File: src/rtl/shift_add_mult8_pkg.sv
// shift_add_mult8_pkg: state encoding and width helper shared by the multiplier set
package shift_add_mult8_pkg;
    typedef enum logic [1:0] {ST_IDLE = 2'd0, ST_BUSY = 2'd1, ST_DONE = 2'd2} state_t;
    function automatic int clog2(input int v);
        int r = 0;
        while ((1 << r) < v) r++;
        return r;
    endfunction
endpackage

File: src/rtl/shift_add_mult8_if.sv
// shift_add_mult8_if: operand/result handshake bundle for the multipliers
interface shift_add_mult8_if #(parameter int WIDTH = 8);
    logic start;
    logic [WIDTH-1:0] a;
    logic [WIDTH-1:0] b;
    logic busy;
    logic done;
    logic [2*WIDTH-1:0] p;
    modport master(output start, a, b, input busy, done, p);
    modport slave(input start, a, b, output busy, done, p);
endinterface

File: src/rtl/fa.sv
// fa: full-adder cell
module fa (
    input  logic a,
    input  logic b,
    input  logic ci,
    output logic s,
    output logic co
);
    assign s = a ^ b ^ ci;
    assign co = (a & b) | (ci & (a ^ b));
endmodule

File: src/rtl/ha.sv
// ha: half-adder cell
module ha (
    input  logic a,
    input  logic b,
    output logic s,
    output logic c
);
    assign s = a ^ b;
    assign c = a & b;
endmodule

File: src/rtl/shift_add_mult8_add_cout.sv
// shift_add_mult8_add_cout: WIDTH-bit ripple adder exposing its carry-out
module shift_add_mult8_add_cout #(parameter int WIDTH = 8) (
    input  logic [WIDTH-1:0] a,
    input  logic [WIDTH-1:0] b,
    output logic [WIDTH-1:0] sum,
    output logic             cout
);
    logic [WIDTH:1] c;
    ha u_ha (.a(a[0]), .b(b[0]), .s(sum[0]), .c(c[1]));
    genvar i;
    generate
        for (i = 1; i < WIDTH; i++) begin : g_fa
            fa u_fa (.a(a[i]), .b(b[i]), .ci(c[i]), .s(sum[i]), .co(c[i+1]));
        end
    endgenerate
    assign cout = c[WIDTH];
endmodule

File: src/rtl/shift_add_mult8.sv
// shift_add_mult8: sequential shift-and-add unsigned multiplier, one add per cycle
module shift_add_mult8
    import shift_add_mult8_pkg::*;
#(parameter int WIDTH = 8) (
    input logic clk,
    input logic rst_n,
    shift_add_mult8_if.slave bus
);
    localparam int CW = clog2(WIDTH + 1);
    state_t state, state_nxt;
    logic [WIDTH-1:0] m, acc, q, sum;
    logic [CW-1:0] cnt;
    logic c, load;
    // masking m with q[0] gives the "acc + m or acc" mux ahead of the adder
    shift_add_mult8_add_cout #(.WIDTH(WIDTH)) u_add (
        .a(acc), .b(m & {WIDTH{q[0]}}), .sum(sum), .cout(c)
    );
    assign load = bus.start && state != ST_BUSY;
    always_ff @(posedge clk or negedge rst_n) begin
        if (!rst_n) state <= ST_IDLE;
        else state <= state_nxt;
    end
    always_comb begin
        state_nxt = load ? ST_BUSY :
                    state == ST_DONE ? ST_IDLE :
                    (state == ST_BUSY && cnt == CW'(1)) ? ST_DONE : state;
    end
    always_ff @(posedge clk or negedge rst_n) begin
        if (!rst_n) begin
            m <= '0;
            acc <= '0;
            q <= '0;
            cnt <= '0;
        end else if (load) begin
            m <= bus.a;
            q <= bus.b;
            acc <= '0;
            cnt <= CW'(WIDTH);
        end else if (state == ST_BUSY) begin
            {acc, q} <= {c, sum, q[WIDTH-1:1]};
            cnt <= cnt - CW'(1);
        end
    end
    assign bus.busy = state == ST_BUSY;
    assign bus.done = state == ST_DONE;
    assign bus.p = {acc, q};
endmodule

File: src/flat_wrapper.sv
// flat-port wrapper written by rule: the top's interface ports become plain ports
module shift_add_mult8_flat import shift_add_mult8_pkg::*;
#(parameter int WIDTH = 8)
  (clk, rst_n, bus_start, bus_a, bus_b, bus_busy, bus_done, bus_p);
  shift_add_mult8_if #(.WIDTH(WIDTH)) bus_i ();
  input logic clk;
  input logic rst_n;
  input wire logic [$bits(bus_i.start)-1:0] bus_start;
  input wire logic [$bits(bus_i.a)-1:0] bus_a;
  input wire logic [$bits(bus_i.b)-1:0] bus_b;
  output wire logic [$bits(bus_i.busy)-1:0] bus_busy;
  output wire logic [$bits(bus_i.done)-1:0] bus_done;
  output wire logic [$bits(bus_i.p)-1:0] bus_p;
  assign bus_i.start = bus_start;
  assign bus_i.a = bus_a;
  assign bus_i.b = bus_b;
  assign bus_busy = bus_i.busy;
  assign bus_done = bus_i.done;
  assign bus_p = bus_i.p;
  shift_add_mult8 #(.WIDTH(WIDTH)) u_core (.clk(clk), .rst_n(rst_n), .bus(bus_i));
endmodule
File: config.mk
export PLATFORM = ihp-sg13g2
export DESIGN_NAME = shift_add_mult8_flat
export DESIGN_NICKNAME = d
export VERILOG_FILES = /design/src/rtl/shift_add_mult8_pkg.sv /design/src/rtl/shift_add_mult8_if.sv /design/src/rtl/fa.sv /design/src/rtl/ha.sv /design/src/rtl/shift_add_mult8_add_cout.sv /design/src/rtl/shift_add_mult8.sv /design/src/flat_wrapper.sv
export SDC_FILE = /design/constraint.sdc
export NUM_CORES = 1
export LEC_CHECK = 0
export BUFFER_PORTS_ARGS = -buffer_cell sg13g2_buf_2
export CORE_ASPECT_RATIO = 0.8
export CORE_MARGIN = 22
export CORE_UTILIZATION = 60
export CTS_CLUSTER_SIZE = 8
export DETAILED_ROUTE_END_ITERATION = 7
export PLACE_DENSITY = 0.86
export SLEW_MARGIN = 20
export SYNTH_ARGS = -nofsm -noshare
export SYNTH_HDL_FRONTEND = slang
export SYNTH_SLANG_ARGS = --single-unit
File: constraint.sdc
create_clock -name clk -period 2.85 [get_ports clk]
set_clock_uncertainty 0.05 [all_clocks]
set_input_delay 0.1425 -clock clk [delete_from_list [all_inputs] [get_ports clk]]
set_output_delay 0.1425 -clock clk [all_outputs]
set_load 0.05 [all_outputs]
== Word level (Yosys, flattened, before mapping) ==
Cells that the tools add are included.
W data, S select, Z words.
Cells by class
  multiplexer cells: 9
  add/subtract/negate cells: 1
  bitwise gates (word level): 38
  reduce and logical (&&, ||, !) cells: 4
  equal/unequal tests: 4
Operators by type and width (count)
  $mux W8: 4
  $and A1 B1 Y1: 15
  $xor A1 B1 Y1: 15
  $and A8 B8 Y8: 1
  $mux W4: 2
  $or A1 B1 Y1: 7
  $mux W2: 3
  $eq A4 B1 Y1 const B: 1
  $sub A4 B1 Y4 const B: 1
  $reduce_bool A3 Y1: 1
  $eq A2 B1 Y1 const B: 1
  $eq A2 B2 Y1 const B: 1
  $logic_and A1 B1 Y1: 2
  $ne A2 B1 Y1 const B: 1
  $reduce_bool A2 Y1: 1
Word-level totals
  word-level logic and storage cells: 61
  bits of input ports: 19
  register bits: 30

== Depth between registers and ports, before layout ==
Gate-level depths: netlist (run 1).
  depth after elaboration: 18
  gate-level depth with buffers: 7

== Cells and area by module ==
Synthesis (run 1) repeated with hierarchy kept, for this count alone.
Second synthesis, totals
  cell total of the unflattened synthesis: 171
  area, all modules: 2939.3 µm²
By module, submodules not included
  shift_add_mult8: seq. area each 1469.7 µm², cells an instance 134, area each 2547.4 µm², instances 1
  fa: seq. area each 0.0 µm², cells an instance 5, area each 52.6 µm², instances 7
  ha: seq. area each 0.0 µm², cells an instance 2, area each 23.6 µm², instances 1

== Least setup slack after synthesis (run 1) ==
Ideal clock, no wire load.
  kind: register to register
  start point: reg u_core.q[0]
  end point: reg u_core.acc[7]
  required time: 2.670 ns
  path slack: 1.604 ns
  cell stages (with the launch flop): 7
  arrival: 1.066 ns
  cells stage by stage: dfrbpq_1 buf_8 inv_2 a221oi_1 nor2b_1 a221oi_1 nor3_1
On the way
  cells in the longest elaborated chain, start to end: 18
  elaborated cells on any way between the ends: 32
RTL lines
  start, declared: line shift_add_mult8.sv:11  | logic [WIDTH-1:0] m, acc, q, sum;
  start signal, assigned: line shift_add_mult8.sv:36  | q <= bus.b;
  start signal, assigned: line shift_add_mult8.sv:40  | {acc, q} <= {c, sum, q[WIDTH-1:1]};
  $and A8 B8 Y8 *: line shift_add_mult8.sv:16  | .a(acc), .b(m & {WIDTH{q[0]}}), .sum(sum), .cout(c)
  $and A1 B1 Y1 / $xor A1 B1 Y1 (equally long branches): line ha.sv:9, fa.sv:10
  $and A1 B1 Y1: line fa.sv:10  | assign co = (a & b) | (ci & (a ^ b));
  $or A1 B1 Y1: line fa.sv:10
  $and A1 B1 Y1: line fa.sv:10
  $or A1 B1 Y1: line fa.sv:10
  $and A1 B1 Y1: line fa.sv:10
  $or A1 B1 Y1: line fa.sv:10
  (+2 left out)
  $and A1 B1 Y1: line fa.sv:10
  $or A1 B1 Y1: line fa.sv:10
  $and A1 B1 Y1: line fa.sv:10
  $or A1 B1 Y1: line fa.sv:10
  $and A1 B1 Y1: line fa.sv:10
  $or A1 B1 Y1 *: line fa.sv:10
  $mux W8 *: line shift_add_mult8.sv:39  | end else if (state == ST_BUSY) begin
  $mux W8 *: line shift_add_mult8.sv:34  | end else if (load) begin
  end signal, assigned: line shift_add_mult8.sv:40
  end, declared: line shift_add_mult8.sv:11
Every way passes the cells marked *; elsewhere a longest branch is shown, timed or not. The select of a mux whose other input is x is not followed.
A chain may end at the register's enable or synchronous reset.

== Final worst setup path (run 1) ==
  start point: reg u_core.acc[5]
  end point: reg u_core.acc[7]
On the way
  cells in the longest elaborated chain, start to end: 9
  elaborated cells on any way between the ends: 10
RTL lines (line)
  $xor A1 B1 Y1: fa.sv:10
  $and A1 B1 Y1: fa.sv:10
  $or A1 B1 Y1 *: fa.sv:10
  $and A1 B1 Y1 *: fa.sv:10
  $or A1 B1 Y1 *: fa.sv:10
  $and A1 B1 Y1 *: fa.sv:10
  $or A1 B1 Y1 *: fa.sv:10
  $mux W8 *: shift_add_mult8.sv:39
  $mux W8 *: shift_add_mult8.sv:34
Marked as above.

==> results of run 1 <==
how the worst min path moves through the flow:
| stage | startpoint | endpoint | slack (ns) | depth (start not counted) |
|---|---|---|---|---|
| finish | bus_a[1] | u_core.m[1] | 0.06 | 2 |
| global route | bus_a[2] | u_core.m[2] | 0.04 | 2 |
| CTS | bus_a[5] | u_core.m[5] | 0.05 | 2 |
| detailed placement | u_core.q[5] | u_core.q[4] | 0.24 | 2 |
| global placement | u_core.q[7] | u_core.q[6] | 0.24 | 2 |
| floorplan | rst_n | u_core.acc[0] | 0.19 | 0 |
final cells by class:
cell class | count | area [sq um] | area share [%]
Clock inverter | 2 | 10.9 | 0.286
Clock buffer | 9 | 131 | 3.43
Inverter | 8 | 45.4 | 1.19
Multi-Input combinational cell | 165 | 1690 | 44.4
Timing Repair Buffer | 54 | 457 | 12.0
Sequential cell | 30 | 1470 | 38.6
per-stage QoR:
step	setup WS, ns	utilization [%]	instances
detailed placement	1.49	68.3	257
floorplan	1.60	-	222
global route	1.34	70.9	268
finish	1.45	70.9	268
CTS	1.46	70.9	268
global placement	1.56	68.3	257
layer usage:
layer   vias up  GRT usage [%]
Metal4        2              0
Metal5        -              0
Metal3       40           10.5
Metal2      738           17.1
Metal1      884              -
cell families after synthesis:
| logic type | synth area share (%) |
|---|---|
| xor+xnor | 5.18 |
| compound gates | 16.9 |
| simple gates | 22.8 |
| flops | 43.7 |
| mux | 5.39 |
| buf+inv | 6.09 |
state kept, by name (all words and copies together), names as in the netlist:
register / flops
u_core.acc: 8
u_core.m: 8
u_core.q: 8
u_core.cnt: 4
u_core.state: 2
cells in the mapped netlist:
cell	instances
sg13g2_buf_2	3
sg13g2_or3_1	2
sg13g2_a22oi_1	4
sg13g2_a21o_1	7
sg13g2_mux2_1	10
sg13g2_nor4_1	3
sg13g2_and3_1	2
sg13g2_nand3_1	11
sg13g2_a221oi_1	5
sg13g2_nand3b_1	2
sg13g2_or2_2	1
sg13g2_nand2b_1	4
sg13g2_or4_1	1
sg13g2_dfrbpq_1	30
sg13g2_buf_1	15
sg13g2_inv_2	1
sg13g2_xor2_1	7
sg13g2_xnor2_1	5
sg13g2_nor3_1	6
sg13g2_and2_1	11
sg13g2_buf_8	1
sg13g2_a21oi_1	16
sg13g2_nand4_1	3
sg13g2_nor2b_1	6
sg13g2_inv_1	7
sg13g2_or2_1	1
sg13g2_nor2_1	6
sg13g2_o21ai_1	24
sg13g2_nand2_1	28
power groups by stage:
stage          sequential, mW  clock, mW  combinational, mW
2_1_floorplan            1.04          0              0.638
3_3_place_gp            0.988          0              0.882
3_5_place_dp            0.995          0              0.904
4_1_cts                 0.989      0.224              0.911
5_1_grt                  1.01      0.240              0.998
6_report                0.992      0.218              0.913
worst max-delay path: stages (launching register included):
cell and delay (ns):
sg13g2_dfrbpq_1 0.20, sg13g2_buf_1 0.15, sg13g2_nand2_1 0.09, sg13g2_a221oi_1 0.32, sg13g2_nor2b_1 0.19, sg13g2_a221oi_1 0.09
sg13g2_nor3_1 0.16
==> results.py, run 1 <==
metrics = {
    "critical_path": {
        "worstSetupEndpoint": "u_core.acc[7]",
        "reg2reg_from": "u_core.acc[5]",
        "worst-setup-path-type": "flip-flop to flip-flop",
        "start_kind": "flip-flop",
        "cp.arrival_ns": 1.42,
        "cp.required_ns": 2.87,
        "worst_r2r_path_depth": 6,
        "endpoint_kind": "flip-flop",
        "critPathLaunch": "u_core.acc[5]",
        "worstReg2RegEnd": "u_core.acc[7]",
        "rrSetupSlack_ns": 1.45,
        "critical_path.max_fanout": 7,
    },
    "clocking": {
        "cts-resized-gates": 0,
        "clockBufferDepth": 2,
        "postCtsSetupBuffers": 0,
        "tritoncts.num_buffers": 9,
        "cts_tree": "built",
        "cts_root_buf": "sg13g2_buf_4",
        "clk_transition_reported_paths_ns": 0.04,
        "cts-hold-fix-buffers": 0,
        "clock_latency_ns": 0.22,
        "htreeDepth": 3,
        "clkSinkCount": 30,
    },
    "place": {
        "post-dp-hpwl_mm": 5.08,
        "placement.cell_area_sq_um": 3660,
        "placer_congestion_estimate": 0.509,
        "placement.io_buffers": 36,
    },
    "die": {
        "initial_core_util_pct": 62.7,
        "floorplan.io_pins": 37,
        "placementRows": 17,
        "die_h_um": 111,
        "coreArea_sq_um": 5370,
        "tapcell.inserted": 0,
        "dieWidth_um": 128,
        "floorplan.die_area_sq_um": 14200,
    },
    "hold_path": {
        "min_path_type": "primary input to flip-flop",
    },
    "global_routing": {
        "grt_pass1_vias": 1683,
        "antenna_found_initial": 0,
        "globalRouteTotalUtil_pct": 6.70,
        "grt_max_degree": 9,
        "wire_length_of_the_first_global_routing_pass_mm": 10.4,
        "grt.overflow.total": 0,
    },
    "routing": {
        "metal4WireLength_um": 174,
        "wire_per_inst_um": 24.7,
        "top_layer_used": "Metal5",
        "vias": 1664,
        "drc_errors": 0,
        "wl_metal2_mm": 3.52,
        "drt_iter0_drc": 136,
        "dr_wl_metal3_mm": 2.92,
        "vias_per_cell": 6.21,
        "first_pass_iteration_count_of_the_detailed_router": 4,
        "drt-total-wl_mm": 6.63,
        "antenna_left": 0,
    },
    "power_and_ir_drop": {
        "power_density_nw_per_um2": 558,
        "p_comb_share_pct": 43.0,
        "share_seq_of_total_power_pct": 46.7,
        "power_report.internal_total_mw": 1.32,
        "p_sw_share_pct": 37.6,
        "clock_power_share_pct": 10.3,
        "max-vdd-ir-drop_uv": 6870,
        "finalPower_mw": 2.12,
        "leakage_nw": 116,
        "power.net_switching_mw": 0.799,
    },
    "sta": {
        "max_transition_margin_pct": 85.1,
        "finalHoldWorstSlack_ns": 0.0615,
        "timing.final.max_slew_violations": 0,
        "final-hold-violation-count": 0,
        "maxClockFrequency_mhz": 714,
        "finalSetupViolCount": 0,
        "final_period_minus_worst_setup_slack_ns": 1.40,
        "pins_over_their_fanout_limit": 0,
        "fin_tns_setup_ns": 0,
        "rsz0062_at_grt": "no",
        "final_min_period_over_clock_period_pct": 49.1,
        "worst-slew-pin-transition_ns": 0.372,
    },
    "synthesis": {
        "synth_cell_types": 29,
        "synth.net_count": 241,
        "avgSynthCellArea_sq_um": 15.2,
        "sequential_share_of_the_synthesized_area_pct": 43.7,
        "synth_seq_cells": 30,
        "yosys.area.top_type_share_pct": 43.7,
        "post_synth_inst_count": 222,
        "yosys-top-cells-area": "sg13g2_dfrbpq_1, sg13g2_o21ai_1, sg13g2_nand2_1, sg13g2_mux2_1, sg13g2_a21oi_1",
        "ys_warn_count": 1,
        "netlist_area_sq_um": 3370,
        "synthDominantAreaCellType": "sg13g2_dfrbpq_1",
    },
    "final_layout": {
        "mostFrequentLayoutCell": "sg13g2_buf_2",
        "finalInstanceArea_sq_um": 3800,
        "mostFrequentLayoutCells": "sg13g2_buf_2, sg13g2_dfrbpq_1, sg13g2_nand2_1",
        "drive_gt1_share_pct": 17.5,
        "num-nets-final": 287,
        "fillerInstances": 275,
        "antennaDiodeCount": 0,
        "areaGrowthSynthToFinish_pct": 13.0,
    },
    "run": {
        "max-cap-violations": 0,
    },
    "status": {
        "run_status": "complete, no violations",
    },
}
Power figures use the tool's default switching activity.
==> run 2, diff against run 1 <==
Settings changed: CORE_UTILIZATION 60 to 56, PLACE_DENSITY 0.86 to 0.81.
Clock period 2.85 ns to 1.45 ns, I/O delays scaled along.
==> results.py, run 2 (same netlist as run 1, synthesis figures left out) <==
metrics = {
    "sta": {
        "final_min_period_over_clock_period_pct": 88.6,
        "worst-slew-pin-transition_ns": 0.363,
        "pins_over_their_fanout_limit": 0,
        "maxClockFrequency_mhz": 779,
        "rsz0062_at_grt": "no",
        "max_transition_margin_pct": 85.5,
        "fin_tns_setup_ns": 0,
        "final_period_minus_worst_setup_slack_ns": 1.28,
        "final-hold-violation-count": 0,
        "timing.final.max_slew_violations": 0,
        "finalSetupViolCount": 0,
    },
    "routing": {
        "first_pass_iteration_count_of_the_detailed_router": 4,
        "drt_iter0_drc": 82,
        "wire_per_inst_um": 24.1,
        "drc_errors": 0,
        "vias": 1756,
        "antenna_left": 0,
        "drt-total-wl_mm": 6.73,
        "vias_per_cell": 6.29,
    },
    "final_layout": {
        "final_cells": 279,
        "areaGrowthSynthToFinish_pct": 17.7,
        "drive_gt1_share_pct": 17.9,
        "top_regs": "u_core.acc (8), u_core.m (8), u_core.q (8)",
        "mostFrequentLayoutCells": "sg13g2_buf_2, sg13g2_dfrbpq_1, sg13g2_nand2_1",
        "mostFrequentLayoutCell": "sg13g2_buf_2",
        "num-nets-final": 298,
        "antennaDiodeCount": 0,
    },
    "critical_path": {
        "crit_chain": "a21o_1, a221oi_1, o21ai_1, a221oi_1, a21o_1",
        "endpoint_kind": "flip-flop",
        "crit_family": "compound AO/OA/AOI/OAI gates",
        "cp.arrival_ns": 1.35,
        "critical_path.slowest_cell": "sg13g2_a221oi_1",
        "start_kind": "flip-flop",
        "cp.required_ns": 1.51,
        "critical_path.max_fanout": 6,
        "critical-path-max-stage-delay_ns": 0.25,
        "worst-setup-path-type": "flip-flop to flip-flop",
        "worstPathBufferInverterCount": 0,
    },
    "power_and_ir_drop": {
        "power_report.internal_total_mw": 2.63,
        "power_density_nw_per_um2": 1060,
        "finalPower_mw": 4.21,
        "share_seq_of_total_power_pct": 46.3,
        "p_comb_share_pct": 43.2,
        "clock_power_share_pct": 10.5,
        "p_sw_share_pct": 37.5,
        "power.net_switching_mw": 1.58,
        "leakage_nw": 141,
        "max-vdd-ir-drop_uv": 8100,
    },
    "global_routing": {
        "antenna_found_initial": 0,
        "wire_length_of_the_first_global_routing_pass_mm": 10.6,
        "globalRouteTotalUtil_pct": 6.56,
        "grt_max_degree": 9,
        "grt_pass1_vias": 1743,
        "grt.overflow.total": 0,
    },
    "die": {
        "die_h_um": 113,
        "placementRows": 18,
        "tapcell.inserted": 0,
        "dieWidth_um": 131,
        "floorplan.die_area_sq_um": 14800,
        "coreArea_sq_um": 5880,
        "initial_core_util_pct": 57.3,
        "floorplan.io_pins": 37,
    },
    "clocking": {
        "clockBufferDepth": 2,
        "postCtsSetupBuffers": 0,
        "clock_latency_ns": 0.22,
        "cts_tree": "built",
        "cts_root_buf": "sg13g2_buf_4",
        "clkSinkCount": 30,
        "clk_transition_reported_paths_ns": 0.04,
        "htreeDepth": 3,
        "tritoncts.num_buffers": 9,
    },
    "run": {
        "max-cap-violations": 0,
    },
    "place": {
        "post-dp-hpwl_mm": 4.92,
        "dpl.cell_count": 260,
        "placement.io_buffers": 36,
        "placer_congestion_estimate": 0.517,
    },
    "hold_path": {
        "min_path_type": "primary input to async pin",
    },
    "status": {
        "run_status": "complete, no violations",
    },
}
run 2: cell count changes in the layout (fill, tap and decap cells not counted), sizes merged:
| cell | previous run | this run |
|---|---|---|
| buf | 63 | 66 |
| dlygate4sd3 | 0 | 8 |
run 2: cell type report:
| cell class | count | area (sq um) |
|---|---|---|
| Clock buffer | 9 | 131 |
| Clock inverter | 2 | 10.9 |
| Fill cell | 309 | 1920 |
| Inverter | 8 | 47.2 |
| Multi-Input combinational cell | 165 | 1690 |
| Sequential cell | 30 | 1470 |
| Timing Repair Buffer | 65 | 613 |
run 2: worst paths after layout:
check | slack [ns] | start | endpoint | cells past startpoint
setup / recovery | 0.17 | u_core.acc[0] | u_core.acc[4] | 5
hold / removal | 0.02 | rst_n | u_core.q[6] | 1
setup reg to reg | 0.17 | u_core.acc[0] | u_core.acc[4] | 5
hold reg to reg | 0.25 | u_core.q[1] | u_core.q[0] | 2
max in group asynchronous | 1.01 | rst_n | u_core.m[6] | 2
min in group clk | 0.05 | bus_b[5] | u_core.q[5] | 4
run 2: per-stage QoR:
step	hold WS, ns	worst slack, ns	instance area (sq um)	utilization, %
detailed placement	0.216	0.203	3690	62.7
global placement	0.214	0.226	3690	62.7
finish	0.0241	0.166	3960	67.4
global route	0.00158	0.0490	3960	67.4
floorplan	0.120	0.204	3370	-
CTS	0.000797	0.0787	3940	67.1
run 2: layer usage:
layer / vias to the layer above / wire length (um) / track usage (%)
Metal1: 904 / - / -
Metal2: 802 / 3380 / 17.0
Metal3: 50 / 3070 / 10.1
Metal4: 0 / 285 / 0.197
Metal5: - / 0 / 0
run 2: power by group through the flow:
stage / clock network, mW / registers [mW] / logic [mW]
floorplan: 0 / 2.05 / 1.25
global placement: 0 / 1.94 / 1.76
detailed placement: 0 / 1.95 / 1.79
CTS: 0.454 / 1.94 / 1.81
global route: 0.494 / 1.99 / 2.00
finish: 0.442 / 1.95 / 1.82
run 2: repair_timing:
action | 4_1_cts | 5_1_grt
hold buffers | 7 | 1
gates resized for setup | 0 | 1
hold endpoints to repair | 7 | 1
endpoints found under the setup margin | 0 | 1
==> run 3, diff against run 2 <==
Clock period 1.45 ns to 1.4 ns, I/O delays scaled along.
==> results.py, run 3 (same netlist as run 1, synthesis figures left out) <==
metrics = {
    "clocking": {
        "cts_tree": "built",
        "postCtsSetupBuffers": 0,
        "clockBufferDepth": 2,
        "clkSinkCount": 30,
        "clock_latency_ns": 0.23,
        "tritoncts.num_buffers": 9,
        "cts_root_buf": "sg13g2_buf_4",
        "htreeDepth": 3,
        "clk_transition_reported_paths_ns": 0.04,
    },
    "place": {
        "placement.io_buffers": 36,
        "post-dp-hpwl_mm": 4.90,
        "placer_congestion_estimate": 0.519,
        "dp_worst_setup_slack_ns": 0.142,
    },
    "final_layout": {
        "num-nets-final": 301,
        "drive_gt1_share_pct": 17.7,
        "mostFrequentLayoutCells": "sg13g2_buf_2, sg13g2_dfrbpq_1, sg13g2_nand2_1",
        "areaGrowthSynthToFinish_pct": 18.4,
        "mostFrequentLayoutCell": "sg13g2_buf_2",
        "top_regs": "u_core.acc (8), u_core.m (8), u_core.q (8)",
        "fillerInstances": 297,
        "antennaDiodeCount": 0,
        "multi_input_logic_area_sq_um": 1690,
        "ff_latch_area_sq_um": 1470,
    },
    "critical_path": {
        "reg2reg_from": "u_core.acc[0]",
        "cp.arrival_ns": 1.34,
        "worst-setup-path-type": "flip-flop to flip-flop",
        "endpoint_kind": "flip-flop",
        "critical_path.max_fanout": 6,
        "critPathLaunch": "u_core.acc[0]",
        "cp.required_ns": 1.46,
        "start_kind": "flip-flop",
    },
    "sta": {
        "max_transition_margin_pct": 85.2,
        "finalSetupViolCount": 0,
        "rsz0062_at_grt": "no",
        "final_min_period_over_clock_period_pct": 90.9,
        "pins_over_their_fanout_limit": 0,
        "timing.final.max_slew_violations": 0,
        "maxClockFrequency_mhz": 786,
        "worst-slew-pin-transition_ns": 0.371,
        "fin_tns_setup_ns": 0,
        "final-hold-violation-count": 0,
        "final_period_minus_worst_setup_slack_ns": 1.27,
        "fin_ws_ns": 0.127,
    },
    "power_and_ir_drop": {
        "finalPower_mw": 4.36,
        "power.net_switching_mw": 1.62,
        "p_comb_share_pct": 43.4,
        "clock_power_share_pct": 10.4,
        "share_seq_of_total_power_pct": 46.2,
        "p_sw_share_pct": 37.1,
        "max-vdd-ir-drop_uv": 5570,
        "power_density_nw_per_um2": 1090,
        "leakage_nw": 142,
        "power_report.internal_total_mw": 2.74,
    },
    "routing": {
        "antenna_left": 0,
        "drt_iter0_drc": 125,
        "drt-total-wl_mm": 6.54,
        "drc_errors": 0,
        "vias_per_cell": 6.04,
        "first_pass_iteration_count_of_the_detailed_router": 4,
        "wire_per_inst_um": 23.2,
        "vias": 1704,
    },
    "die": {
        "die_h_um": 113,
        "initial_core_util_pct": 57.3,
        "dieWidth_um": 131,
        "tapcell.inserted": 0,
        "floorplan.die_area_sq_um": 14800,
        "coreArea_sq_um": 5880,
        "placementRows": 18,
        "floorplan.io_pins": 37,
    },
    "global_routing": {
        "globalRouteTotalUtil_pct": 6.53,
        "grt_pass1_vias": 1705,
        "grt.overflow.total": 0,
        "grt_max_degree": 9,
        "wire_length_of_the_first_global_routing_pass_mm": 10.7,
        "antenna_found_initial": 0,
    },
    "hold_path": {
        "min_path_type": "primary input to async pin",
    },
    "run": {
        "max-cap-violations": 0,
    },
    "status": {
        "run_status": "complete, no violations",
    },
}
-- run 3: cell count changes in the layout (fill, tap and decap cells not counted) --
cell	previous run	this run
sg13g2_buf_1	19	22
-- run 3: area by class of cell --
| cell class | instances | area share, % |
|---|---|---|
| clock buffers | 9 | 3.28 |
| clock inverters | 2 | 0.273 |
| inverters | 8 | 1.18 |
| multi-input cells | 165 | 42.4 |
| flip-flops and latches | 30 | 36.9 |
| repair buffers | 68 | 15.9 |
-- run 3: critical path, stage by stage, from the launching register on --
cell	delay (ns)
sg13g2_dfrbpq_1	0.22
sg13g2_a21o_1	0.16
sg13g2_a221oi_1	0.24
sg13g2_o21ai_1	0.18
sg13g2_a221oi_1	0.18
sg13g2_a21o_1	0.13
-- run 3: routing by layer --
metal   up-vias  share of wire (%)  wire length [um]  track usage [%]
Metal1      913                  -                 -                -
Metal2      766                 51              3340             16.3
Metal3       25                 47              3070             10.7
Metal4        0                2.0               129                0
Metal5        -                  0                 0                0
-- run 3: repair_timing --
item                       CTS  global route
gates resized for setup      0             1
hold buffers                 8             0
setup endpoints to repair    0             1
hold endpoints to repair     8             0
-- run 3: power groups by stage --
stage | combinational [mW] | clock (mW) | sequential (mW)
detailed placement | 1.87 | 0 | 2.02
floorplan | 1.30 | 0 | 2.12
global placement | 1.85 | 0 | 2.01
CTS | 1.90 | 0.466 | 2.01
finish | 1.89 | 0.455 | 2.01
global route | 2.07 | 0.506 | 2.06
-- run 3: path summary, 6_finish.rpt --
check | to | slack [ns] | cells past startpoint
worst max-delay path | u_core.acc[4] | 0.13 | 5
min in group clk | u_core.q[0] | 0.04 | 4
worst min-delay path | u_core.q[4] | 0.02 | 1
worst max register to register | u_core.acc[4] | 0.13 | 5
max in group asynchronous | u_core.cnt[0] | 0.97 | 2
worst min register to register | u_core.q[3] | 0.25 | 2
-- run 3: stage by stage --
step	std cells	area (sq um)	utilization [%]	hold WS (ns)
after detailed placement	263	3710	63.1	0.214
after floorplan	222	3370	-	0.117
after global routing	282	3980	67.8	0.000166
after global placement	263	3710	63.1	0.211
after CTS	282	3980	67.7	0.00639
final	282	3980	67.8	0.0169
